This design was run with a modified .lib file in place of the original IHP SG13G2 PDK's. Gate delays, capacitances and power were changed (see the excerpt below), so these are not the results of the original IHP SG13G2. The PDK's .lef, .gds and wire RC files are unchanged.

### src/rtl/valve_sequencer.sv
// valve_sequencer: fetches 21-bit instructions from an asynchronous-read
// memory and executes SET / DELAY / HALT to drive a 16-bit valve bank.
// Each instruction is fetched in one cycle and executed in the next. DELAY
// waits are timed with a prescaler and a 10-bit count, so no multiplier is
// needed and 1023 ms cannot overflow.
module valve_sequencer #(
    parameter int unsigned CLKS_PER_MS = 100000,
    parameter logic [7:0]  START_ADDR  = 8'd1
) (
    input  logic        clk,
    input  logic        rst_n,
    input  logic        start,
    output logic [7:0]  inst_addr,
    input  logic [20:0] inst_data,
    output logic [15:0] valves,
    output logic        busy,
    output logic        done,
    output logic        error
);

    typedef enum logic [2:0] {
        S_IDLE,
        S_FETCH,
        S_EXEC,
        S_WAIT,
        S_DONE,
        S_ERROR
    } state_t;

    localparam logic [2:0]  OP_HALT    = 3'b000;
    localparam logic [2:0]  OP_SET     = 3'b001;
    localparam logic [2:0]  OP_DELAY   = 3'b010;
    localparam logic [2:0]  UNIT_CYCLE = 3'b000;
    localparam logic [2:0]  UNIT_MS    = 3'b001;
    localparam logic [31:0] PRE_MS     = CLKS_PER_MS - 1;

    state_t      state;
    state_t      state_nxt;
    logic [7:0]  pc;
    logic [20:0] ir;
    logic [9:0]  wait_cnt;
    logic [31:0] pre_cnt;
    logic [31:0] pre_reload;

    // Strobes from the next-state logic into the datapath.
    logic pc_load;
    logic pc_inc;
    logic ir_load;
    logic valve_wr;
    logic wait_load;

    // Instruction register fields.
    logic [2:0] ir_op;
    logic [3:0] ir_idx;
    logic       ir_val;
    logic [9:0] ir_cnt;
    logic [2:0] ir_unit;
    logic       unit_ok;

    assign ir_op   = ir[20:18];
    assign ir_idx  = ir[17:14];
    assign ir_val  = ir[0];
    assign ir_cnt  = ir[13:4];
    assign ir_unit = ir[3:1];
    assign unit_ok = (ir_unit == UNIT_CYCLE) || (ir_unit == UNIT_MS);

    // One prescaler period per count tick: 1 cycle for cycle units, a
    // millisecond for ms units. The unit stays in ir for the whole WAIT.
    assign pre_reload = (ir_unit == UNIT_MS) ? PRE_MS : 32'd0;

    assign inst_addr = pc;

    // State register; reset forces IDLE at once, even mid-WAIT.
    always_ff @(posedge clk or negedge rst_n) begin
        if (!rst_n) begin
            state <= S_IDLE;
        end else begin
            state <= state_nxt;
        end
    end

    // Next-state decode, datapath strobes and status outputs.
    always_comb begin
        state_nxt = state;
        pc_load   = 1'b0;
        pc_inc    = 1'b0;
        ir_load   = 1'b0;
        valve_wr  = 1'b0;
        wait_load = 1'b0;
        busy      = 1'b0;
        done      = 1'b0;
        error     = 1'b0;
        case (state)
            S_IDLE, S_DONE, S_ERROR: begin
                done  = (state == S_DONE);
                error = (state == S_ERROR);
                if (start) begin
                    pc_load   = 1'b1;
                    state_nxt = S_FETCH;
                end
            end
            S_FETCH: begin
                busy      = 1'b1;
                ir_load   = 1'b1;
                state_nxt = S_EXEC;
            end
            S_EXEC: begin
                busy = 1'b1;
                case (ir_op)
                    OP_HALT: state_nxt = S_DONE;
                    OP_SET: begin
                        valve_wr  = 1'b1;
                        pc_inc    = 1'b1;
                        state_nxt = S_FETCH;
                    end
                    OP_DELAY: begin
                        // An illegal unit is an error even with a zero count.
                        if (!unit_ok) begin
                            state_nxt = S_ERROR;
                        end else if (ir_cnt == 10'd0) begin
                            pc_inc    = 1'b1;
                            state_nxt = S_FETCH;
                        end else begin
                            wait_load = 1'b1;
                            state_nxt = S_WAIT;
                        end
                    end
                    default: state_nxt = S_ERROR;
                endcase
            end
            S_WAIT: begin
                busy = 1'b1;
                if ((pre_cnt == 32'd0) && (wait_cnt == 10'd0)) begin
                    pc_inc    = 1'b1;
                    state_nxt = S_FETCH;
                end
            end
            default: state_nxt = S_IDLE;
        endcase
    end

    // Datapath: pc, instruction register, valve bank and delay counters.
    always_ff @(posedge clk or negedge rst_n) begin
        if (!rst_n) begin
            pc       <= START_ADDR;
            ir       <= '0;
            valves   <= '0;
            wait_cnt <= '0;
            pre_cnt  <= '0;
        end else begin
            if (pc_load) begin
                pc <= START_ADDR;
            end else if (pc_inc) begin
                pc <= pc + 8'd1;
            end
            if (ir_load) begin
                ir <= inst_data;
            end
            if (valve_wr) begin
                valves[ir_idx] <= ir_val;
            end
            // Loading N-1 ticks with a full prescaler period gives exactly
            // N periods of WAIT before the exit cycle returns to FETCH.
            if (wait_load) begin
                wait_cnt <= ir_cnt - 10'd1;
                pre_cnt  <= pre_reload;
            end else if (state == S_WAIT) begin
                if (pre_cnt != 32'd0) begin
                    pre_cnt <= pre_cnt - 32'd1;
                end else if (wait_cnt != 10'd0) begin
                    wait_cnt <= wait_cnt - 10'd1;
                    pre_cnt  <= pre_reload;
                end
            end
        end
    end

endmodule

### config.mk
export PLATFORM = ihp-sg13g2
export DESIGN_NAME = valve_sequencer
export DESIGN_NICKNAME = d
export VERILOG_FILES = /design/src/rtl/valve_sequencer.sv
export SDC_FILE = /design/constraint.sdc
export NUM_CORES = 1
export LEC_CHECK = 0
export ABC_CLOCK_PERIOD_IN_PS = 2000
export BUFFER_PORTS_ARGS = -buffer_cell sg13g2_buf_2
export CORE_UTILIZATION = 44
export DETAILED_ROUTE_END_ITERATION = 10
export GPL_ROUTABILITY_DRIVEN = 0
export LIB_FILES = /design/modified/sg13g2_stdcell_typ_1p20V_25C.lib
export RECOVER_POWER = 25
export SYNTH_ARGS = -nofsm -noshare
export SYNTH_HDL_FRONTEND = slang
export SYNTH_SLANG_ARGS = --single-unit
### constraint.sdc
create_clock -name clk -period 2 [get_ports clk]
set_input_delay 0.6 -clock clk [delete_from_list [all_inputs] [get_ports clk]]
set_output_delay 0.6 -clock clk [all_outputs]
set_load 0.01 [all_outputs]
### ihp-sg13g2_excerpts/config.mk
# From ihp-sg13g2/config.mk (excerpt)
# A value set with ?= is a default, which the design's own settings replace.
export DONT_USE_CELLS += \
sg13g2_lgcp_1 \
sg13g2_sighold \
sg13g2_slgcp_1 \
sg13g2_dfrbp_2
export IO_PLACER_V ?= Metal2
export IO_PLACER_H ?= Metal3
export CORE_MARGIN ?= 17.5
export PLACE_DENSITY ?= 0.65
export MIN_ROUTING_LAYER    ?= Metal2
export MAX_ROUTING_LAYER    ?= Metal5
### ihp-sg13g2_excerpts/tech.lef
# From ihp-sg13g2/lef/sg13g2_tech.lef (excerpt)
LAYER Metal2
  TYPE ROUTING ;
  DIRECTION VERTICAL ;
  PITCH 0.48 ;
  WIDTH 0.20 ;
END Metal2
LAYER Metal3
  TYPE ROUTING ;
  DIRECTION HORIZONTAL ;
  PITCH 0.42 ;
  WIDTH 0.20 ;
END Metal3
LAYER Metal4
  TYPE ROUTING ;
  DIRECTION VERTICAL ;
  PITCH 0.48 ;
  WIDTH 0.20 ;
END Metal4
LAYER Metal5
  TYPE ROUTING ;
  DIRECTION HORIZONTAL ;
  PITCH 0.42 ;
  WIDTH 0.20 ;
END Metal5
# From ihp-sg13g2/lef/sg13g2_stdcell.lef (excerpt)
SITE CoreSite
  CLASS CORE ;
  SIZE 0.48 BY 3.78 ;
END CoreSite
### ihp-sg13g2_excerpts/setRC.tcl
# From ihp-sg13g2/setRC.tcl (excerpt)
# kohm/um and pF/um, for estimates until the routed wires are extracted.
set_layer_rc -layer Metal2 -resistance 2.53519E-03 -capacitance 1.69121E-04
set_layer_rc -layer Metal3 -resistance 1.54329E-03 -capacitance 1.82832E-04
set_layer_rc -layer Metal4 -resistance 6.31424E-04 -capacitance 1.66454E-04
set_layer_rc -layer Metal5 -resistance 6.84051E-04 -capacitance 8.57431E-05
set_wire_rc -signal -resistance 2.07259E-03 -capacitance 1.73072E-04
set_wire_rc -clock -resistance 2.48603E-03 -capacitance 1.44812E-04
### ihp-sg13g2_excerpts/modified/cells.lib
/* Modified .lib (not the original IHP SG13G2 values) */
/* An excerpt, not the whole library; the values are the modified ones that the flow read. It holds,
   for a selection of cell families, the type with the most total area after synthesis (run 1). Some
   cells of the worst setup path after synthesis (run 1) are included. Some of that path's arcs have
   their delay table, with only the index points near the path's slews and loads. Where several
   tables fit an arc's edges, the slowest sets its delay; tables that set no delay on this path are
   left out. The other tables are samples, cut to their first index points. Other cells, attributes
   and tables are omitted. */
/* /design/modified/sg13g2_stdcell_typ_1p20V_25C.lib (modified) */
library (sg13g2_stdcell_typ_1p20V_25C) {
  delay_model : table_lookup;
  capacitive_load_unit (1,pf);
  leakage_power_unit : "1pW";
  time_unit : "1ns";
  voltage_unit : "1V";
  nom_voltage : 1.2;
  power_lut_template (POWER_7x7ds1) {
    variable_1 : input_transition_time;
    variable_2 : total_output_net_capacitance;
  }
  lu_table_template (TIMING_DELAY_7x7ds1) {
    variable_1 : input_net_transition;
    variable_2 : total_output_net_capacitance;
  }
  power_lut_template (passive_POWER_7x1ds1) {
    variable_1 : input_transition_time;
  }
  cell (sg13g2_a21oi_1) {
    area : 9.072;
    cell_leakage_power : 90.4368;
    pin (Y) {
      direction : "output";
      function : "!((A1*A2)+B1)";
    }
    pin (A1) {
      direction : "input";
      capacitance : 0.00310434;
    }
    pin (A2) {
      direction : "input";
      capacitance : 0.00314097;
    }
    pin (B1) {
      direction : "input";
      capacitance : 0.00296464;
    }
  }
  cell (sg13g2_a221oi_1) {
    area : 14.5152;
    pin (Y) {
      direction : "output";
      function : "!((A1*A2)+(B1*B2)+C1)";
      timing () {
        related_pin : "C1";
        timing_sense : negative_unate;
        timing_type : combinational;
        when : "(!A1 * !A2 * B1 * !B2)";
        cell_fall (TIMING_DELAY_7x7ds1) {
          index_1 ("0.0186, 0.0966");
          index_2 ("0.001, 0.0234, 0.039");
          values ( \
            "0.0309543, 0.0942907, 0.136931", \
            "0.0618028, 0.151588, 0.197644" \
          );
        }
      }
    }
    pin (A1) {
      direction : "input";
      capacitance : 0.00305555;
    }
    pin (A2) {
      direction : "input";
      capacitance : 0.00309254;
    }
    pin (B1) {
      direction : "input";
      capacitance : 0.00301227;
    }
    pin (B2) {
      direction : "input";
      capacitance : 0.00311121;
    }
    pin (C1) {
      direction : "input";
      capacitance : 0.00294158;
    }
  }
  cell (sg13g2_and2_1) {
    area : 9.072;
    cell_leakage_power : 89.4465;
    pin (X) {
      direction : "output";
      function : "(A*B)";
    }
    pin (A) {
      direction : "input";
      capacitance : 0.0019832;
    }
    pin (B) {
      direction : "input";
      capacitance : 0.00197817;
    }
  }
  cell (sg13g2_and3_1) {
    area : 12.7008;
    pin (X) {
      direction : "output";
      function : "(A*B*C)";
      timing () {
        related_pin : "B";
        timing_sense : positive_unate;
        timing_type : combinational;
        cell_rise (TIMING_DELAY_7x7ds1) {
          index_1 ("0.0186, 0.0966");
          index_2 ("0.001, 0.0234");
          values ( \
            "0.123881, 0.218215", \
            "0.162226, 0.257461" \
          );
        }
      }
    }
    pin (A) {
      direction : "input";
      capacitance : 0.00197786;
    }
    pin (B) {
      direction : "input";
      capacitance : 0.00196124;
    }
    pin (C) {
      direction : "input";
      capacitance : 0.00196753;
    }
  }
  cell (sg13g2_buf_1) {
    area : 7.2576;
    cell_leakage_power : 78.3251;
    pin (X) {
      direction : "output";
      function : "A";
      timing () {
        related_pin : "A";
        timing_sense : positive_unate;
        timing_type : combinational;
        cell_fall (TIMING_DELAY_7x7ds1) {
          index_1 ("0.0966, 0.174");
          index_2 ("0.0234, 0.039");
          values ( \
            "0.164878, 0.205419", \
            "0.189618, 0.230286" \
          );
        }
      }
    }
    pin (A) {
      direction : "input";
      capacitance : 0.00215022;
    }
  }
  cell (sg13g2_dfrbpq_1) {
    area : 48.9888;
    cell_leakage_power : 306.31;
    pin (Q) {
      direction : "output";
      function : "IQ";
      timing () {
        related_pin : "CLK";
        timing_sense : non_unate;
        timing_type : rising_edge;
        cell_rise (TIMING_DELAY_7x7ds1) {
          index_1 ("0.0186, 0.0966");
          index_2 ("0.001, 0.0234");
          values ( \
            "0.15006, 0.212694", \
            "0.186128, 0.249314" \
          );
        }
      }
    }
    pin (CLK) {
      direction : "input";
      capacitance : 0.00199417;
      internal_power () {
        rise_power (passive_POWER_7x1ds1) {
          index_1 ("0.0186, 0.0966, 0.174");
          values ( \
            "0.0130352, 0.0125794, 0.0126105" \
          );
        }
      }
    }
    pin (D) {
      direction : "input";
      capacitance : 0.00102213;
    }
    pin (RESET_B) {
      direction : "input";
      capacitance : 0.0036624;
    }
    ff (IQ,IQN) {
      clear : "RESET_B'";
      clocked_on : "CLK";
      next_state : "D";
    }
  }
  cell (sg13g2_inv_1) {
    area : 5.4432;
    cell_leakage_power : 63.6332;
    pin (Y) {
      direction : "output";
      function : "!(A)";
      timing () {
        related_pin : "A";
        timing_sense : negative_unate;
        timing_type : combinational;
        cell_rise (TIMING_DELAY_7x7ds1) {
          index_1 ("0.0186, 0.0966");
          index_2 ("0.001, 0.0234");
          values ( \
            "0.0178913, 0.0738603", \
            "0.0346551, 0.11082" \
          );
        }
      }
    }
    pin (A) {
      direction : "input";
      capacitance : 0.00226529;
    }
  }
  cell (sg13g2_mux2_1) {
    area : 18.144;
    cell_leakage_power : 275.9;
    pin (X) {
      direction : "output";
      function : "(!S*A0)+(S*A1)";
      timing () {
        related_pin : "A0";
        timing_sense : positive_unate;
        timing_type : combinational;
        cell_rise (TIMING_DELAY_7x7ds1) {
          index_1 ("0.0186, 0.0966");
          index_2 ("0.001, 0.0234, 0.039");
          values ( \
            "0.101869, 0.192928, 0.250164", \
            "0.147661, 0.239148, 0.296509" \
          );
        }
      }
      internal_power () {
        related_pin : "S";
        rise_power (POWER_7x7ds1) {
          index_1 ("0.0186, 0.0966, 0.174");
          index_2 ("0.001, 0.0234, 0.039");
          values ( \
            "0.00907677, 0.00945737, 0.00948487", \
            "0.00898543, 0.00934673, 0.00940513", \
            "0.00895423, 0.00924473, 0.00930633" \
          );
        }
      }
    }
    pin (A0) {
      direction : "input";
      capacitance : 0.00250249;
    }
    pin (A1) {
      direction : "input";
      capacitance : 0.00259615;
    }
    pin (S) {
      direction : "input";
      capacitance : 0.00454528;
    }
  }
  cell (sg13g2_nand2_1) {
    area : 7.2576;
    cell_leakage_power : 66.6214;
    pin (Y) {
      direction : "output";
      function : "!(A*B)";
    }
    pin (A) {
      direction : "input";
      capacitance : 0.00222217;
    }
    pin (B) {
      direction : "input";
      capacitance : 0.00229315;
    }
  }
  cell (sg13g2_nand4_1) {
    area : 10.8864;
    pin (Y) {
      direction : "output";
      function : "!(A*B*C*D)";
      timing () {
        related_pin : "D";
        timing_sense : negative_unate;
        timing_type : combinational;
        cell_fall (TIMING_DELAY_7x7ds1) {
          index_1 ("0.0966, 0.174, 0.3294");
          index_2 ("0.001, 0.0234");
          values ( \
            "0.108794, 0.289985", \
            "0.1265, 0.313436", \
            "0.15249, 0.354015" \
          );
        }
      }
    }
    pin (A) {
      direction : "input";
      capacitance : 0.00221069;
    }
    pin (B) {
      direction : "input";
      capacitance : 0.00231796;
    }
    pin (C) {
      direction : "input";
      capacitance : 0.00233238;
    }
    pin (D) {
      direction : "input";
      capacitance : 0.00230949;
    }
  }
  cell (sg13g2_nor2_1) {
    area : 7.2576;
    cell_leakage_power : 55.5587;
    pin (Y) {
      direction : "output";
      function : "!(A+B)";
      timing () {
        related_pin : "B";
        timing_sense : negative_unate;
        timing_type : combinational;
        cell_rise (TIMING_DELAY_7x7ds1) {
          index_1 ("0.0966, 0.174");
          index_2 ("0.001, 0.0234, 0.039");
          values ( \
            "0.0408228, 0.142232, 0.205367", \
            "0.0494719, 0.165514, 0.22955" \
          );
        }
      }
    }
    pin (A) {
      direction : "input";
      capacitance : 0.0031319;
    }
    pin (B) {
      direction : "input";
      capacitance : 0.00300663;
    }
  }
  cell (sg13g2_o21ai_1) {
    area : 9.072;
    cell_leakage_power : 94.98;
    pin (Y) {
      direction : "output";
      function : "!((A1+A2)*B1)";
      timing () {
        related_pin : "A2";
        timing_sense : negative_unate;
        timing_type : combinational;
        cell_rise (TIMING_DELAY_7x7ds1) {
          index_1 ("0.0186, 0.0966");
          index_2 ("0.001, 0.0234");
          values ( \
            "0.0766138, 0.283437", \
            "0.115146, 0.33011" \
          );
        }
      }
      internal_power () {
        related_pin : "B1";
        rise_power (POWER_7x7ds1) {
          index_1 ("0.0186, 0.0966");
          index_2 ("0.001, 0.0234, 0.039");
          values ( \
            "0.00162257, 0.00211461, 0.00210731", \
            "0.00147563, 0.00188848, 0.00192582" \
          );
        }
      }
    }
    pin (A1) {
      direction : "input";
      capacitance : 0.00320297;
    }
    pin (A2) {
      direction : "input";
      capacitance : 0.00317357;
    }
    pin (B1) {
      direction : "input";
      capacitance : 0.00304915;
    }
  }
  cell (sg13g2_or2_1) {
    area : 9.072;
    cell_leakage_power : 63.1923;
    pin (X) {
      direction : "output";
      function : "(A+B)";
      timing () {
        related_pin : "B";
        timing_sense : positive_unate;
        timing_type : combinational;
        cell_rise (TIMING_DELAY_7x7ds1) {
          index_1 ("0.0966, 0.174, 0.3294");
          index_2 ("0.001, 0.0234, 0.039");
          values ( \
            "0.0690917, 0.12215, 0.156927", \
            "0.0862344, 0.139966, 0.174614", \
            "0.109938, 0.166446, 0.200922" \
          );
        }
      }
    }
    pin (A) {
      direction : "input";
      capacitance : 0.00209844;
    }
    pin (B) {
      direction : "input";
      capacitance : 0.00195255;
    }
  }
  cell (sg13g2_xnor2_1) {
    area : 14.5152;
    cell_leakage_power : 200.61;
    pin (Y) {
      direction : "output";
      function : "!(A^B)";
      timing () {
        related_pin : "A";
        timing_sense : non_unate;
        timing_type : combinational;
        cell_rise (TIMING_DELAY_7x7ds1) {
          index_1 ("0.0186, 0.0966");
          index_2 ("0.001, 0.0234");
          values ( \
            "0.0592917, 0.203192", \
            "0.0893122, 0.238255" \
          );
        }
      }
    }
    pin (A) {
      direction : "input";
      capacitance : 0.00421634;
    }
    pin (B) {
      direction : "input";
      capacitance : 0.00381623;
    }
  }
}
(results with the modified .lib)
======== Yosys cells after proc, flatten, opt, wreduce, memory -nomap -nowiden ========
Cells that the tools add are included.
operators by class
  $add $sub $neg .......................... 4
  $lt $le $gt $ge ......................... 2
  equal/unequal tests ..................... 11
  muxes and demuxes ....................... 37
  reductions and logical operators ........ 20
operator list
  cell                   number
  $mux 32                4
  $mux 10                4
  $logic_not 32->1       1
  $reduce_bool 32->1     1
  $sub 32x1->32 const B  1
  $logic_not 10->1       2
  $sub 10x1->10 const B  2
  $mux 17                1
  $bwmux 16              1
  $mux 1                 16
  $mux 8                 2
  $pmux 3 s4             1
  $reduce_bool 10->1     1
  $eq 3x1->1 const B     3
  $eq 3x2->1 const B     3
  $logic_not 3->1        3
  $mux 3                 3
  $pmux 3 s3             1
  $add 8x1->8 const B    1
  $eq 3x3->1 const B     2
  $ne 2x2->1 const B     3
  $reduce_bool 2->1      3
  $reduce_or 3->1        2
  $lt 4x5->1 const B     1
  9 further kinds        12
word-level totals
  bits in registers ....................... 90
  input port bits ......................... 24
  word-level logic and storage cells ...... 80

======== Logic depth before layout (Yosys ltp) ========
Gate-level depths: netlist (run 1).
  depth in word-level cells ............... 7
  mapped depth ............................ 11
  gate-level depth less buffers ........... 7

======== Worst setup path before layout (run 1) ========
Ideal clock, no wire load.
  path kind ............................... input port to flip-flop
  start ................................... input start
  end ..................................... register pc[7] (netlist: inst_addr[7])
  library setup time ...................... 128 ps
  arrival ................................. 1,523 ps
  slack ................................... 349 ps
  stages on the path ...................... 8
  path through ............................ and3_1 -> buf_1 -> or2_1 -> a221oi_1 -> buf_1 -> nor2_1 -> nand4_1 -> o21ai_1
between the ends
  cells in the longest elaborated chain, start to end .. 3
  elaborated cells on any way between the ends .. 4
  classes of those cells .................. mux (3); reduce/logical (1)
ends and longest elaborated chain
  what                                                RTL line  RTL
  start: declaration                                  12        input logic start,
  $mux 1 *                                            97        if (start) begin
  $mux 1 *                                            93        case (state)
  $mux 8 / $reduce_bool 2->1 (equally long branches)  -
  end signal: assignment                              154       pc <= pc + 8'd1;
  end: declaration                                    39        logic [7:0] pc;
Mark *: on every way between the ends. The rest lies on a longest branch, timed or not.
A chain may end at the register's enable or synchronous reset.

======== Final worst setup path (run 1) ========
  start ................................... register pre_cnt[0]
  end ..................................... register pre_cnt[3]
between the ends
  cells in the longest elaborated chain, start to end .. 4
  elaborated cells on any way between the ends .. 7
  classes of those cells .................. add/sub (1); mux (3); reduce/logical (3)
ends and longest elaborated chain
  what                                                        RTL line  RTL
  start: declaration                                          42        logic [31:0] pre_cnt;
  start signal: assignment                                    166       pre_cnt <= pre_reload;
  start signal: assignment                                    169       pre_cnt <= pre_cnt - 32'd1;
  start signal: assignment                                    172       pre_cnt <= pre_reload;
  $sub 32x1->32 / $reduce_bool 32->1 (equally long branches)  169, 168
  $mux 32                                                     168       if (pre_cnt != 32'd0) begin
  $mux 32                                                     167       end else if (state == S_WAIT) begin
  $mux 32                                                     164       if (wait_load) begin
Several ways; a longest one is shown, not always the timed one. The select of a mux whose other input is x is not followed.

======== Cells and area after synthesis (run 1), for the excerpt's cell types ========
cells by type
  cell type         number  area of all instances (um^2)
  dfrbpq_1          90      4,409.0
  mux2_1            38      689.5
  o21ai_1           66      598.8
  nor2_1            58      420.9
  nand2_1           38      275.8
  buf_1             34      246.8
  a21oi_1           24      217.7
  and2_1            13      117.9
  or2_1             12      108.9
  and3_1            8       101.6
  a221oi_1          6       87.1
  nand4_1           7       76.2
  inv_1             12      65.3
  xnor2_1           2       29.0
  other types (14)  136     1,427.6
  total             544     8,872.1

======== Slew, load and delay along the worst setup path after synthesis (run 1) ========
Ideal clock, no wire load.
start of the path
  path kind ............................... input port to flip-flop
  input arrival ........................... 0.6000 ns
arc by arc
  cell type  pins     edges         input slew (ns)  output load (pF)  cell delay (ns)
  and3_1     B to X   rise to rise  0.0000           0.0022            0.1197
  buf_1      A to X   rise to rise  0.0372           0.0266            0.1537
  or2_1      B to X   rise to rise  0.1355           0.0030            0.0825
  a221oi_1   C1 to Y  rise to fall  0.0225           0.0021            0.0357
  buf_1      A to X   fall to fall  0.1101           0.0269            0.1784
  nor2_1     B to Y   fall to rise  0.1056           0.0167            0.1142
  nand4_1    D to Y   rise to fall  0.1131           0.0030            0.1288
  o21ai_1    A2 to Y  fall to rise  0.0847           0.0010            0.1094
at the end point
  arrival ................................. 1.5225 ns
  required time ........................... 1.8716 ns
  slack ................................... 0.3491 ns

(results with the modified .lib)
==> summary.md, run 1 <==
| Metric | Value |
|---|---|
| Status | complete, but fails checks |
| Failing checks | fanout limit |
| RSZ-0062 raised after global routing | false |
| CTS Hold Bufs | 0 |
| Critical path class | flop to flop |
| CTS buffer count | 17 |
| Area leader, netlist | dfrbpq_1 |
| Synth unique cells | 28 |
| Synth Warn # | 1 |
| Vias | 4,208 |
| Synth cell count leaders | dfrbpq_1, o21ai_1, nor2_1 |
| Worst-margin pin slew | 0.3836 ns |
| Period utilisation layout | 88.36% |
| First-pass GRT wire length | 27,130 um |
| Routed length per instance | 26.06 um |
| Max-fanout violation count | 1 |
| NetSw | 1.708 mW |
| Via density | 6.627 |
| Vias in the first global route | 4,311 |
| Register bit total from synthesis | 90 |
| Placed Instances | 606 |
| MaxCap Viol Count | 0 |
| Area growth syn-to-layout | 15.77% |
| Post-synth top area share | 49.70% |
| CTS tree | built |
| TAP cells | 0 |
| Delay-heaviest family, CP | simple AND/OR/NAND/NOR gates |
| Main flop type after synthesis | dfrbpq_1 |
| Die Span Y | 177 um |
| Num rows | 37 |
| Initial antenna violation count | 0 |
| Sink Count | 90 |
| Port Buf Inserts | 50 |
| Ratio of cells with drive above 1 in the final layout | 11.65% |
| Worst setup SP type | flop |
| Setup violators final | 0 |
| Routed wire length | 16,550 um |
| Core box area | 19,800 um^2 |
| Bufs on Longest Clock Path | 2 |
| CP required | 2.20 ns |
| Hpwl dp | 12,650 um |
| Largest net degree at the start of global routing | 17 |
| Seq/Total Area, Yosys | 49.70% |
| Initial drt markers | 265 |
| Fmax | 565.9 MHz |
| Clk pwr share | 24.3% |
| Slew Viols, Final | 0 |
| Logic pwr share | 22.7% |
| Slowest cell on crit path | and3_1 |
| Relative slew margins | 84.70% |
| Syn_area_per_cell | 16.31 um^2 |
| Leak | 473.7 nW |
| Post-Layout Cell Count | 635 |
| Clk_skew | 0.006912 ns |
| Global route total overflow | 0 |
| Min-Delay Path Class | flop to flop |
| Final WS setup | 0.2329 ns |
| CP most frequent cell | o21ai_1 |
| Largest cells by area after synthesis | dfrbpq_1, mux2_1, o21ai_1 |
| Worst path arrival time | 1.97 ns |
| Sequential power share | 53.0% |
| Min Tclk post-route | 1.767 ns |
| Maximum vdd drop | 0.007856 V |
| I/O pins | 51 |
| Setup TNS Final | 0 ns |
| Die width | 177 um |
| Crit Path Max Fanout | 7 |
| Power per cell area | 786.6 nW/um^2 |
| Sw Share | 21.14% |
| Initial Util | 44.80% |
| Top-count cell post-synth | dfrbpq_1 |
| Final Hold Fails | 0 |
| GRT Util Overall | 7.439% |
| Pre-CTS setup slack | 0.1666 ns |
| Worst path cell trace | or3_1 -> nor4_2 -> nand4_1 -> o21ai_1 -> and3_1 -> a21oi_1 -> o21ai_1 |
| Crit path capture type | flop |
| Crit path buf inv count | 0 |
| Diode count | 0 |
| Clock-pin slew on the worst setup and hold paths | 0.03 ns |
| Worst-Skew Late Latency | 0.34 ns |
| CP max stage delay | 0.36 ns |
| DRT Pass-1 Iters | 4 |
| Post-route ant nets | 0 |
| Post-Syn Area | 8872 um^2 |
| Net count, final | 655 |
| Remaining DRCs | 0 |
| Die area | 31,330 um^2 |
| Mapped Cells | 544 |
| Syn Nets | 568 |
| Internal Power | 6.371 mW |
| Max H-tree Level | 4 |
| CTS Root Cell | buf_8 |
[final timing paths]
kind / from / endpoint / slack [ns] / cells past startpoint
worst min register to register: pre_cnt[31] / pre_cnt[31] / 0.28 / 2
max in group asynchronous: rst_n / valves[14] / 0.87 / 3
worst min-delay path: pre_cnt[31] / pre_cnt[31] / 0.28 / 2
min in group asynchronous: rst_n / pre_cnt[18] / 0.73 / 2
worst max-delay path: pre_cnt[0] / pre_cnt[3] / 0.23 / 7
worst max register to register: pre_cnt[0] / pre_cnt[3] / 0.23 / 7
[what timing repair did]
action                     in CTS  in global routing
gates resized for setup         0                  1
setup endpoints to repair       0                 12
setup buffers                   0                  6
[cells by family (layout without fill, tap and decap cells)]
| logic type | after synthesis | after routing | synth area share [%] |
|---|---|---|---|
| AOI/OAI and AO/OA | 117 | 117 | 13.00 |
| xor gates and xnor gates | 4 | 4 | 0.6544 |
| buffers and inverters | 54 | 145 | 4.336 |
| DFF | 90 | 90 | 49.70 |
| muxes | 38 | 38 | 7.771 |
| and+or+nand+nor | 241 | 241 | 24.54 |
[routing by layer]
| metal | part of all wire [%] | vias to the layer above | track usage, % | wire (um) |
|---|---|---|---|---|
| Metal4 | 3.8 | 0 | 0.02889 | 621 |
| Metal5 | 0 | - | 0 | 0 |
| Metal1 | - | 2167 | - | - |
| Metal2 | 51 | 1928 | 19.16 | 8480 |
| Metal3 | 45 | 113 | 11.41 | 7447 |
[placed cells by master (no fill, tap or decap), drive strengths merged]
| cell | count |
|---|---|
| a21o | 12 |
| a21oi | 24 |
| a221oi | 6 |
| a22oi | 9 |
| and2 | 13 |
| and3 | 8 |
| and4 | 2 |
| buf | 133 |
| dfrbpq | 90 |
| inv | 12 |
| mux2 | 38 |
| nand2 | 38 |
| nand2b | 13 |
| nand3 | 26 |
| nand3b | 5 |
| nand4 | 7 |
| nor2 | 58 |
| nor2b | 12 |
| nor3 | 20 |
| nor4 | 15 |
| o21ai | 66 |
| or2 | 12 |
| or3 | 5 |
| or4 | 7 |
| xnor2 | 2 |
| xor2 | 2 |
[metrics by stage]
step                total power, mW  util (%)  area (um^2)  hold slack [ns]
floorplan                     5.572         -         8872           0.2502
global placement              6.061     47.57         9420           0.2670
detailed placement            6.127     47.57         9420           0.2770
CTS                           8.110     51.57        10210           0.2854
global route                  8.448     51.86        10270           0.3142
finish                        8.080     51.86        10270           0.2787
[cell type report]
type / count / area (um^2)
Fill cell: 1122 / 9533
Sequential cell: 90 / 4409
Multi-Input combinational cell: 400 / 4079
Timing Repair Buffer: 110 / 925.3
Clock buffer: 23 / 792.9
Inverter: 12 / 65.32
[state kept, by name, indices dropped and copies added (netlist names)]
register   count
wait_cnt      10
pre_cnt       32
state          3
ir            21
valves        16
inst_addr      8
[power by group through the flow]
| stage | Sequential, mW | Combinational (mW) | Clock, mW |
|---|---|---|---|
| after floorplan | 4.19 | 1.38 | 0 |
| after global placement | 4.29 | 1.77 | 0 |
| after detailed placement | 4.31 | 1.82 | 0 |
| after CTS | 4.28 | 1.83 | 2.00 |
| after global routing | 4.35 | 2.03 | 2.07 |
| final | 4.28 | 1.83 | 1.96 |
[tightest hold or removal path, cell delays in order, from the launching register on]
cell      delay (ns)
dfrbpq_1        0.18
nand2_1         0.04
a21oi_1         0.03
(Power assumes the default switching activity.)
==> inputs of run 2 (changes only) <==
Settings changed: CORE_MARGIN set to 24, CORE_UTILIZATION 44 to 59, PLACE_DENSITY set to 0.82.
(results with the modified .lib)
==> run 2 against run 1 <==
Net effect: the run still ends with fanout limit unresolved; power down 9.7%; via count up 3.5%; die area down 7.1%; sequential share of layout area up 1.7 points; sequential power about the same.
==> summary.md, run 2 (synthesized netlist as in run 1, its figures left out) <==
| Metric | Value |
|---|---|
| Via density | 6.860 |
| Clk_skew | 0.005387 ns |
| Internal Power | 5.646 mW |
| Maximum vdd drop | 0.01269 V |
| Min-Delay Path Class | flop to flop |
| Max H-tree Level | 4 |
| Setup TNS Final | 0 ns |
| DRT Pass-1 Iters | 4 |
| Top Registers | pre_cnt (32), ir (21), valves (16) |
| Final Hold Fails | 0 |
| CP required | 2.27 ns |
| Clock-pin slew on the worst setup and hold paths | 0.04 ns |
| NetSw | 1.646 mW |
| Worst setup SP type | flop |
| Die width | 170.6 um |
| Wire length on Metal4 | 914 um |
| Critical R2R Launch | pre_cnt[13] |
| Net count, final | 655 |
| Largest net degree at the start of global routing | 17 |
| Crit path capture type | flop |
| Critical hold path startpoint | pre_cnt[31] |
| Initial drt markers | 409 |
| CTS buffer count | 17 |
| Commonest non-fill, non-tap cell in the layout | dfrbpq_1 |
| Most frequent cells in the layout | dfrbpq_1, o21ai_1, buf_1 |
| CTS Root Cell | buf_4 |
| Die Span Y | 170.6 um |
| Worst path arrival time | 2.12 ns |
| Vias | 4,356 |
| Remaining DRCs | 0 |
| Max-fanout violation count | 1 |
| Area of the multi-input gates | 4079 um^2 |
| Core box area | 14,340 um^2 |
| Post-route ant nets | 0 |
| Largest register FFs | 32 |
| Die area | 29,110 um^2 |
| RSZ-0062 raised after global routing | false |
| GRT Util Overall | 7.998% |
| Status | complete, but fails checks |
| Metal2 wire length | 8512 um |
| Fmax | 540.7 MHz |
| Crit Path Max Fanout | 8 |
| Crit path from | pre_cnt[13] |
| Relative slew margins | 84.50% |
| Global route total overflow | 0 |
| I/O pins | 51 |
| Biggest register | pre_cnt |
| Logic pwr share | 25.4% |
| Period utilisation layout | 92.47% |
| Min Tclk post-route | 1.849 ns |
| Pre-CTS setup slack | 0.1794 ns |
| Num rows | 31 |
| Diode count | 0 |
| Critical path class | flop to flop |
| Final WS setup | 0.1506 ns |
| Initial antenna violation count | 0 |
| Sequential power share | 58.6% |
| Routed wire length | 16,620 um |
| Fillcell total | 661 |
| Failing checks | fanout limit |
| Routed length per instance | 26.17 um |
| Worst-margin pin slew | 0.3886 ns |
| TAP cells | 0 |
| Vias in the first global route | 4,283 |
| Storage cell area | 4409 um^2 |
| Initial Util | 61.86% |
| Area growth syn-to-layout | 11.37% |
| Worst hold slack | 0.2844 ns |
| Worst-Skew Late Latency | 0.39 ns |
| Hpwl dp | 13,060 um |
| Metal3 wire len | 7184 um |
| Sink Count | 90 |
| Port Buf Inserts | 50 |
| Ratio of cells with drive above 1 in the final layout | 11.02% |
| MaxCap Viol Count | 0 |
| Top sig layer | Metal5 |
| Leak | 244.3 nW |
| Setup violators final | 0 |
| CTS tree | built |
| Power per cell area | 738.0 nW/um^2 |
| First-pass GRT wire length | 26,900 um |
| Slew Viols, Final | 0 |
| Bufs on Longest Clock Path | 2 |
| Clk pwr share | 16.0% |
| Sw Share | 22.57% |
## run 2: path summary, 6_finish.rpt
| path | end | slack [ns] | depth (start not counted) |
|---|---|---|---|
| worst min-delay path | pre_cnt[31] | 0.28 | 2 |
| worst min register to register | pre_cnt[31] | 0.28 | 2 |
| worst max-delay path | pre_cnt[12] | 0.15 | 9 |
| min in group asynchronous | pre_cnt[23] | 0.52 | 1 |
| worst max register to register | pre_cnt[12] | 0.15 | 9 |
| max in group asynchronous | pre_cnt[8] | 0.93 | 3 |
## run 2: critical path, stage by stage (launching register included)
cell and delay, ns:
dfrbpq_1 0.20, nor3_1 0.12, and3_1 0.22, nand4_1 0.18
o21ai_1 0.19, buf_1 0.22, buf_1 0.24, a21oi_1 0.08
o21ai_1 0.16, o21ai_1 0.10
## run 2: layout make-up
class / instances / share of cell area, %
sequential: 90 / 44.62
multi-input combinational: 400 / 41.28
inverter: 12 / 0.6610
timing repair buffer: 110 / 9.034
clock buffer: 23 / 4.407
## run 2: repair_timing
action,4_1_cts,5_1_grt
endpoints found under the setup margin,0,2
hold buffers,0,0
resized for setup,0,0
setup buffers,0,2
## run 2: stage by stage
stage	instances	util (%)	total power [mW]	cell area [um^2]
finish	635	68.89	7.292	9881
global route	635	68.89	7.638	9881
CTS	633	68.80	7.292	9869
detailed placement	610	65.77	6.136	9433
global placement	610	65.77	6.039	9433
floorplan	544	-	5.572	8872
## run 2: power by group through the flow
stage / Sequential [mW] / Clock [mW] / Combinational, mW
final: 4.27 / 1.16 / 1.85
after global routing: 4.34 / 1.25 / 2.04
after detailed placement: 4.30 / 0 / 1.84
after global placement: 4.27 / 0 / 1.77
after floorplan: 4.19 / 0 / 1.38
after CTS: 4.27 / 1.18 / 1.84
## run 2: per-layer routing
metal,up-vias,track usage [%]
Metal1,2165,-
Metal5,-,0
Metal3,183,11.76
Metal4,2,0.4196
Metal2,2006,20.87
